==> src/rtl/button_gesture.sv <==
// Click / double-click / long-press / auto-repeat classifier fed by debounced press/release pulses.
// Optional auto-repeat in HOLD is built only when BUTTON_REPEAT_EN is defined.
module button_gesture #(
  parameter int unsigned LONG_CYCLES   = 25_000_000,
  parameter int unsigned DCLICK_CYCLES = 12_500_000,
  parameter int unsigned REPEAT_CYCLES = 5_000_000
) (
  input  logic clk,
  input  logic rst,
  input  logic button_pressed,
  input  logic button_released,
  output logic click,
  output logic double_click,
  output logic long_press,
  output logic repeat_tick,
  output logic busy
);

  localparam int unsigned MAX_LD =
    (LONG_CYCLES > DCLICK_CYCLES) ? LONG_CYCLES : DCLICK_CYCLES;
  localparam int unsigned MAX_C  =
    (MAX_LD > REPEAT_CYCLES) ? MAX_LD : REPEAT_CYCLES;
  localparam int unsigned CW     = $clog2(MAX_C);

  typedef enum logic [2:0] {IDLE, PRESS1, WAIT2, PRESS2, HOLD} state_t;

  state_t          r_state;
  state_t          w_next;
  logic [CW-1:0]   r_cnt;
  logic [CW-1:0]   w_cnt_next;
  logic            w_reload;
  logic            w_click;
  logic            w_dclick;
  logic            w_long;
  logic            w_rep;
  logic            r_click;
  logic            r_dclick;
  logic            r_long;
  logic            r_rep;
  logic            r_busy;

  always_comb begin
    w_next   = r_state;
    w_reload = 1'b0;
    w_click  = 1'b0;
    w_dclick = 1'b0;
    w_long   = 1'b0;
    w_rep    = 1'b0;
    unique case (r_state)
      IDLE: begin
        if (button_pressed) w_next = PRESS1;
      end
      PRESS1: begin
        if (button_released) begin
          w_next = WAIT2;
        end else if (r_cnt == CW'(LONG_CYCLES - 1)) begin
          w_next = HOLD;
          w_long = 1'b1;
        end
      end
      WAIT2: begin
        if (button_pressed) begin
          w_next   = PRESS2;
          w_dclick = 1'b1;
        end else if (r_cnt == CW'(DCLICK_CYCLES - 1)) begin
          w_next  = IDLE;
          w_click = 1'b1;
        end
      end
      PRESS2: begin
        if (button_released) w_next = IDLE;
      end
      HOLD: begin
        if (button_released) begin
          w_next = IDLE;
`ifdef BUTTON_REPEAT_EN
        end else if (r_cnt == CW'(REPEAT_CYCLES - 1)) begin
          w_rep    = 1'b1;
          w_reload = 1'b1;
`endif
        end
      end
      default: w_next = IDLE;
    endcase
  end

  // Saturating increment keeps the counter from wrapping while parked in IDLE/PRESS2.
  always_comb begin
    if ((w_next != r_state) || w_reload) begin
      w_cnt_next = '0;
    end else if (r_cnt != '1) begin
      w_cnt_next = r_cnt + 1'b1;
    end else begin
      w_cnt_next = r_cnt;
    end
  end

  always_ff @(posedge clk or posedge rst) begin
    if (rst) begin
      r_state  <= IDLE;
      r_cnt    <= '0;
      r_click  <= 1'b0;
      r_dclick <= 1'b0;
      r_long   <= 1'b0;
      r_rep    <= 1'b0;
      r_busy   <= 1'b0;
    end else begin
      r_state  <= w_next;
      r_cnt    <= w_cnt_next;
      r_click  <= w_click;
      r_dclick <= w_dclick;
      r_long   <= w_long;
      r_rep    <= w_rep;
      r_busy   <= (w_next != IDLE);
    end
  end

  assign click        = r_click;
  assign double_click = r_dclick;
  assign long_press   = r_long;
  assign repeat_tick  = r_rep;
  assign busy         = r_busy;

endmodule

==> config.mk <==
export PLATFORM = ihp-sg13g2
export DESIGN_NAME = button_gesture
export DESIGN_NICKNAME = d
export VERILOG_FILES = /design/src/rtl/button_gesture.sv
export SDC_FILE = /design/constraint.sdc
export NUM_CORES = 1
export LEC_CHECK = 0
export BUFFER_PORTS_ARGS = -buffer_cell sg13g2_buf_2
export CORE_MARGIN = 20
export CORE_UTILIZATION = 55
export CTS_CLUSTER_DIAMETER = 30
export DETAILED_ROUTE_END_ITERATION = 6
export PLACE_DENSITY = 0.83
export REMOVE_ABC_BUFFERS = 1
export SYNTH_ARGS = -nofsm -noshare
export SYNTH_HDL_FRONTEND = slang
export SYNTH_SLANG_ARGS = --single-unit
==> constraint.sdc <==
create_clock -name clk -period 1.3 [get_ports clk]
set_input_delay 0.325 -clock clk [delete_from_list [all_inputs] [get_ports clk]]
set_output_delay 0.325 -clock clk [all_outputs]
set_load 0.05 [all_outputs]
==> results of run 1 <==
## layout make-up
| type | count | area (µm²) | area share (%) |
|---|---|---|---|
| clock buffers | 9 | 131 | 3.32 |
| tie cells | 1 | 7.26 | 0.185 |
| flip-flops and latches | 32 | 1580 | 40.1 |
| repair buffers | 53 | 546 | 13.9 |
| inverters | 6 | 32.7 | 0.831 |
| multi-input cells | 152 | 1640 | 41.6 |
## power by group
part	switching, W	internal [W]	total, W
clock	0.000230	0.000253	0.000483
combinational	0.000145	0.000109	0.000254
sequential	0.0000281	0.00140	0.00142
total	0.000404	0.00176	0.00216
## cells by family (layout without fill, tap and decap cells)
kind of cell / Yosys count / in the layout
AOI/OAI and AO/OA: 21 / 21
xor gates and xnor gates: 15 / 15
buffers and inverters: 12 / 68
DFF: 32 / 32
muxes: 3 / 3
other: 1 / 1
and+or+nand+nor: 113 / 113
## per-layer routing
| metal | wire [µm] | part of all wire (%) | up-vias | global-route usage, % |
|---|---|---|---|---|
| Metal1 | - | - | 823 | - |
| Metal2 | 3170 | 53 | 703 | 16.2 |
| Metal3 | 2370 | 39 | 90 | 8.77 |
| Metal4 | 496 | 8.2 | 0 | 0 |
| Metal5 | 0 | 0 | - | 0 |
## timing repair
item / CTS / global route
gates resized for setup: 0 / 20
pin swaps: 2 / 10
setup endpoints to repair: 1 / 25
setup buffers: 1 / 9
gates cloned: 0 / 0
## worst min path at each step
stage | startpoint | to | depth (start not counted)
floorplan | r_cnt[20] | r_cnt[20] | 2
global placement | r_cnt[20] | r_cnt[20] | 2
detailed placement | r_cnt[20] | r_cnt[20] | 2
CTS | button_pressed | double_click | 3
global route | button_pressed | double_click | 3
finish | button_pressed | double_click | 3
## critical path: stages (launching register included)
cell and delay (ns):
dfrbpq_2 0.20, or4_1 0.25, nor4_2 0.21, nand4_1 0.17
nand3_1 0.11, buf_8 0.11, buf_8 0.09, nor3_1 0.04
## through the flow
step           cells  setup WS [ns]  TNS, ns  total power [W]  cell area, µm²
2_1_floorplan    191         -0.446    -9.49          0.00157            3220
3_3_place_gp     235         0.0296        0          0.00167            3640
3_5_place_dp     235        -0.0493   -0.977          0.00168            3640
4_1_cts          245        0.00709        0          0.00216            3780
5_1_grt          253        -0.0312   -0.192          0.00222            3930
6_report         253        0.00169        0          0.00216            3930
## flip-flops by register name, indices dropped and copies added (netlist names)
name,flops
long_press,1
double_click,1
r_state,3
r_cnt,25
busy,1
click,1
## placed cells by master, fill, tap and decap left out, drive strengths merged, types with 6 or more instances in the layout
| cell type | n |
|---|---|
| a21oi | 14 |
| nor2 | 26 |
| xnor2 | 10 |
| and2 | 6 |
| nor4 | 6 |
| o21ai | 6 |
| nand2b | 10 |
| nor2b | 8 |
| buf | 62 |
| dfrbpq | 32 |
| nand2 | 11 |
| inv | 6 |
| nand3 | 11 |
| nor3 | 8 |
| nand4 | 10 |
==> flow_metrics.tcl, run 1 <==
set metrics [dict create \
    outcome "complete, no violations" \
    r2r_setup_slack_ns 0.002 \
    yosys.area.top_type "dfrbpq_1" \
    synth_compound_area_share_pct 5.72 \
    ios 9 \
    clock-root-buffer "buf_4" \
    ir_drop_mv 3.72 \
    min_path_type "input port to register" \
    clock_latency_ns 0.22 \
    totalWireLength_um 6040 \
    dieArea_um2 14000 \
    grt-ovfl-total 0 \
    maxCapViolations 0 \
    start_util_pct 60.2 \
    r2r_cells 7 \
    final_core_util_pct 70.4 \
    slew_headroom_pct 91.0 \
    worst_pin_slew_ns 0.226 \
    antenna_found_initial 0 \
    yosysTopAreaCellShare_pct 46.7 \
    fp.dieW_um 118 \
    drcViolationCount 0 \
    crit_fanout 6 \
    synth_top_flop_cell "dfrbpq_1" \
    grt_usage_pct 6.00 \
    r2r-end "r_cnt[10]" \
    ys_seq_elements 32 \
    period_needed_ns 1.30 \
    hold_viol_final 0 \
    finalSetupViolCount 0 \
    startpoint_type "register" \
    postSynthAreaPerCell_um2 17.1 \
    powerDensity_nw_per_um2 550 \
    p_leak_nw 128 \
    cp.arrival_ns 1.40 \
    dr.pass1.iters 4 \
    port_buffers 7 \
    crit_required_ns 1.40 \
    timing_max_transition_violations_final 0 \
    rows 19 \
    synthCells 197 \
    cts_num_sinks 32 \
    end_kind "register" \
    viasPerCell 6.39 \
    tap_cells 0 \
    skew_ns 0.00810 \
    cts_tree "built" \
    core_um2 5580 \
    r2r-start "r_cnt[9]" \
    dp_hpwl_um 4410 \
    drt_iter0_drc 119 \
    diodes 0 \
    clock.fmax_mhz 770 \
    yosysWarnings 1 \
    synth_common_cells "dfrbpq_1, nor2_2, a21oi_1" \
    ys_types 32 \
    cts_buffer_depth 2 \
    synth_area_leaders "dfrbpq_1, nor2_2, xnor2_1, a21oi_1, nand4_1" \
    grt_pass1_vias 1527 \
    hold_slack_ns 0.302 \
    synthMuxAreaShare_pct 1.62 \
    area_growth_pct 17.0 \
    synth_simple_gate_area_share_pct 34.2 \
    drv_fanout 0 \
    grt_pass1_wl_um 9230 \
    ys_seq_area_share_pct 46.7 \
    cts_buffers 9 \
    synth_most_common_cell "dfrbpq_1" \
    worst_setup_path_startpoint "r_cnt[9]" \
    vias 1616 \
    fin_nets 259 \
    fillers 253 \
    crit_end "r_cnt[10]" \
    synth_xor_area_share_pct 6.48 \
    syn_area_um2 3360 \
    detail-route-antenna-nets 0 \
    synth_comb_area_leader "simple AND/OR/NAND/NOR gates" \
    hold_buffers 0 \
    wire_per_inst_um 23.9 \
    finalCritPeriodShare_pct 99.9 \
    drive_gt1_share_pct 24.9 \
    grt_max_degree 9 \
    critPathKind "register to register" \
    htreeDepth 3 \
    globalplace.congestion 0.473 \
    clk_pin_slew_ns 0.03 \
    die_y_um 118 \
]
No activity file was read; power rests on OpenSTA's default activity.
==> inputs of run 2 (changes only) <==
==> constraint.sdc (replaced) <==
create_clock -name clk -period 1.1 [get_ports clk]
set_input_delay 0.275 -clock clk [delete_from_list [all_inputs] [get_ports clk]]
set_output_delay 0.275 -clock clk [all_outputs]
set_load 0.05 [all_outputs]
==> flow_metrics.tcl, run 2 (synthesis gave the netlist of run 1 again) <==
set metrics [dict create \
    drive_gt1_share_pct 20.4 \
    wl_metal3_um 2540 \
    ios 9 \
    die_y_um 118 \
    area_growth_pct 21.9 \
    clock.fmax_mhz 755 \
    fp.dieW_um 118 \
    cp.arrival_ns 1.43 \
    final_core_util_pct 73.3 \
    top_register "r_cnt" \
    worst_pin_slew_ns 0.291 \
    vias 1722 \
    p_sw_w 0.000463 \
    fin_nets 295 \
    port_buffers 7 \
    p_leak_nw 114 \
    powerDensity_nw_per_um2 617 \
    skew_ns 0.00374 \
    largest_reg_flops 25 \
    p_seq_share_pct 65.9 \
    cts_buffer_depth 2 \
    grt_pass1_vias 1706 \
    violations "negative setup slack" \
    diodes 0 \
    worst_setup_path_startpoint "r_cnt[11]" \
    grt_usage_pct 6.42 \
    ir_drop_mv 3.57 \
    timing_max_transition_violations_final 0 \
    pwr-share-clk_pct 22.1 \
    rsz0062_at_grt "true" \
    tap_cells 0 \
    clk_pin_slew_ns 0.04 \
    start_util_pct 60.2 \
    htreeDepth 3 \
    r2r-start "r_cnt[11]" \
    drv_fanout 0 \
    r2r_cells 7 \
    clock_latency_ns 0.22 \
    final_common_cell "buf_1" \
    antenna_found_initial 0 \
    maxCapViolations 0 \
    startpoint_type "register" \
    globalplace.congestion 0.473 \
    grt_max_degree 9 \
    totalWireLength_um 6300 \
    final_cell_mix "buf_1, dfrbpq_1, nor2_2, buf_2, a21oi_1" \
    hold_viol_final 0 \
    drt_iter0_drc 161 \
    drcViolationCount 0 \
    dieArea_um2 14000 \
    cts_num_sinks 32 \
    finalSetupViolCount 29 \
    dr.pass1.iters 4 \
    crit_end "r_cnt[7]" \
    p_comb_share_pct 12.0 \
    clock-root-buffer "buf_4" \
    wl_metal2_um 3460 \
    grt-ovfl-total 0 \
    period_needed_ns 1.32 \
    rows 19 \
    end_kind "register" \
    wl_metal4_um 298 \
    critPathKind "register to register" \
    wire_per_inst_um 21.8 \
    core_um2 5580 \
    netSwitchingFraction_pct 18.3 \
    viasPerCell 5.96 \
    r2r_setup_slack_ns -0.22 \
    largestRegisters "r_cnt x25, r_state x3" \
    topRoutingLayerUsed "Metal5" \
    dp_hpwl_um 4580 \
    r2r-end "r_cnt[7]" \
    crit_required_ns 1.20 \
    setup_ws_ns -0.225 \
    cts_tree "built" \
    p_int_w 0.00206 \
    power.total_w 0.00253 \
    cts_buffers 9 \
    detail-route-antenna-nets 0 \
    finalCritPeriodShare_pct 120 \
    grt_pass1_wl_um 9970 \
    crit_fanout 5 \
    min_path_type "input port to register" \
    slew_headroom_pct 88.4 \
    outcome "complete, but fails checks" \
]
-- run 2: changes by cell type in the layout (fill, tap and decap cells not counted), sizes merged --
cell  previous run  this run
buf             62        98
-- run 2: power groups by stage --
stage	Sequential (W)	Clock (W)	Combinational (W)
detailed placement	0.00168	0	0.000279
floorplan	0.00173	0	0.000128
global placement	0.00168	0	0.000269
CTS	0.00166	0.000570	0.000286
global route	0.00167	0.000609	0.000329
finish	0.00167	0.000559	0.000302
-- run 2: critical path, cell delays in order, from the launching register on --
cell and delay, ns:
dfrbpq_2 0.19, nand3_1 0.15, nor4_2 0.26, buf_1 0.13, nand4_1 0.09, nand3_1 0.17, buf_2 0.17, nor2_2 0.05
-- run 2: worst min-delay path by stage --
stage / depth (start not counted) / from / to / slack (ns)
6_report: 4 / button_pressed / double_click / 0.32
4_1_cts: 4 / button_pressed / double_click / 0.31
2_1_floorplan: 2 / r_cnt[20] / r_cnt[20] / 0.29
3_5_place_dp: 2 / r_cnt[24] / r_cnt[24] / 0.31
5_1_grt: 4 / button_pressed / double_click / 0.32
3_3_place_gp: 2 / r_cnt[24] / r_cnt[24] / 0.31
-- run 2: per-layer routing --
metal   vias up  global-route usage [%]
Metal1      895                       -
Metal2      772                    17.7
Metal3       53                    9.10
Metal4        2                       0
Metal5        -                       0
-- run 2: what timing repair did --
action / CTS / global route
setup endpoints to repair: 29 / 31
pin swaps: 6 / 21
resized for setup: 4 / 4
hold buffers: 0 / 0
setup buffers: 3 / 2
-- run 2: final cells by class --
class                      count  area (µm²)
sequential                    32        1570
inverter                       6        32.7
clock buffer                   9         131
timing repair buffer          89         715
multi-input combinational    152        1640
tie                            1        7.26
fill                         253        1490
-- run 2: through the flow --
| stage | setup slack [ns] | cell area, µm² | hold slack, ns | cells | TNS (ns) |
|---|---|---|---|---|---|
| global route | -0.288 | 4100 | 0.324 | 289 | -7.17 |
| global placement | -0.213 | 3880 | 0.315 | 275 | -4.99 |
| CTS | -0.223 | 4060 | 0.307 | 287 | -5.46 |
| floorplan | -0.596 | 3220 | 0.289 | 191 | -13.50 |
| detailed placement | -0.226 | 3880 | 0.314 | 275 | -5.12 |
| finish | -0.225 | 4100 | 0.319 | 289 | -5.39 |
==> inputs of run 3 (changes only) <==
--- a/config.mk
+++ b/config.mk
@@ -10,8 +10,9 @@
 export CORE_UTILIZATION = 55
 export CTS_CLUSTER_DIAMETER = 30
 export DETAILED_ROUTE_END_ITERATION = 6
-export PLACE_DENSITY = 0.83
+export PLACE_DENSITY = 0.72
 export REMOVE_ABC_BUFFERS = 1
+export SLEW_MARGIN = 20
 export SYNTH_ARGS = -nofsm -noshare
 export SYNTH_HDL_FRONTEND = slang
 export SYNTH_SLANG_ARGS = --single-unit
==> constraint.sdc (replaced) <==
create_clock -name clk -period 1.3 [get_ports clk]
set_input_delay 0.325 -clock clk [delete_from_list [all_inputs] [get_ports clk]]
set_output_delay 0.325 -clock clk [all_outputs]
set_load 0.05 [all_outputs]
==> flow_metrics.tcl, run 3 (synthesis gave the netlist of run 1 again) <==
set metrics [dict create \
    skew_ns 0.00585 \
    outcome "complete, but fails checks" \
    dieArea_um2 14000 \
    slew_headroom_pct 90.6 \
    largestRegisters "r_cnt x25, r_state x3" \
    startpoint_type "register" \
    grt_usage_pct 5.61 \
    fin_nets 254 \
    hold_buffers 0 \
    r2r-start "r_cnt[9]" \
    placed_cells 231 \
    wire_per_inst_um 21.6 \
    totalWireLength_um 5360 \
    clock.fmax_mhz 767 \
    powerDensity_nw_per_um2 554 \
    drive_gt1_share_pct 24.2 \
    ios 9 \
    violations "negative setup slack" \
    timing_max_transition_violations_final 0 \
    period_needed_ns 1.30 \
    hold_slack_ns 0.323 \
    dp_hpwl_um 4080 \
    htreeDepth 3 \
    top_register "r_cnt" \
    tap_cells 0 \
    dr.pass1.iters 4 \
    grt_pass1_wl_um 8710 \
    detail-route-antenna-nets 0 \
    cts_tree "built" \
    final_core_util_pct 68.5 \
    final_common_cell "buf_1" \
    maxCapViolations 0 \
    end_kind "register" \
    min_path_type "register to register" \
    drv_fanout 0 \
    critPathKind "register to register" \
    drt_iter0_drc 85 \
    fillers 274 \
    largest_reg_flops 25 \
    rsz0062_at_grt "true" \
    vias 1518 \
    area_growth_pct 13.8 \
    register_area_um2 1570 \
    finalCritPeriodShare_pct 100 \
    cp.arrival_ns 1.40 \
    core_um2 5580 \
    cts_buffer_depth 2 \
    viasPerCell 6.12 \
    multiInputGateArea_um2 1640 \
    drcViolationCount 0 \
    hp-start "r_cnt[20]" \
    grt_max_degree 9 \
    p_leak_nw 130 \
    start_util_pct 60.2 \
    finalSetupViolCount 8 \
    ir_drop_mv 4.37 \
    globalplace.congestion 0.472 \
    worst_setup_path_startpoint "r_cnt[9]" \
    final_cell_mix "buf_1, dfrbpq_1, nor2_2" \
    fin_cells 248 \
    port_buffers 7 \
    setup_ws_ns -0.00418 \
    fp.dieW_um 118 \
    crit_fanout 8 \
    hold_viol_final 0 \
    clock-root-buffer "buf_4" \
    antenna_found_initial 0 \
    crit_required_ns 1.40 \
    cts_num_sinks 32 \
    clock_latency_ns 0.22 \
    die_y_um 118 \
    worst_pin_slew_ns 0.235 \
    grt_pass1_vias 1505 \
    cts_buffers 9 \
    diodes 0 \
    clk_pin_slew_ns 0.04 \
    grt-ovfl-total 0 \
    rows 19 \
]
[run 3: stage by stage]
step | area, µm² | setup TNS (ns) | setup slack [ns] | total power [W]
final | 3820 | -0.0210 | -0.00418 | 0.00212
after global routing | 3820 | -0.895 | -0.0514 | 0.00219
after CTS | 3700 | 0 | 0.0135 | 0.00212
after detailed placement | 3550 | -0.323 | -0.0393 | 0.00164
after global placement | 3550 | 0 | 0.0139 | 0.00163
after floorplan | 3220 | -9.49 | -0.446 | 0.00157
[run 3: timing repair]
item                                    CTS  global route
endpoints found under the setup margin   22            25
setup buffers                             1             7
resized for setup                         2            17
pin swaps                                 2            16
[run 3: layout make-up]
class / count / share of cell area [%]
clock buffers: 9 / 3.42
inverters: 6 / 0.854
multi-input cells: 152 / 43.0
flip-flops and latches: 32 / 41.2
tie cells: 1 / 0.190
repair buffers: 48 / 11.3
[run 3: final timing paths]
kind | to | slack [ns] | depth (start not counted)
max | r_cnt[1] | -0.004 | 7
min | r_cnt[20] | 0.32 | 2
max reg2reg | r_cnt[1] | -0.004 | 7
min reg2reg | r_cnt[20] | 0.32 | 2
max in group asynchronous | r_cnt[5] | 0.56 | 3
min in group asynchronous | r_cnt[14] | 0.45 | 2
[run 3: per-layer routing]
metal	track usage, %	wire [µm]	vias up
Metal5	0	0	-
Metal4	0	214	0
Metal3	8.49	2250	54
Metal2	14.7	2890	654
Metal1	-	-	810
[run 3: power breakdown]
part	total, W	switching, W	internal (W)
Sequential	0.00142	0.0000254	0.00140
Clock	0.000469	0.000217	0.000252
Combinational	0.000229	0.000137	0.0000928
[run 3: critical path, stage by stage (launching register included)]
cell	delay (ns)
dfrbpq_2	0.19
or4_1	0.23
nor4_2	0.23
nand4_1	0.17
nand3_1	0.14
buf_2	0.11
buf_8	0.09
nor2_2	0.03
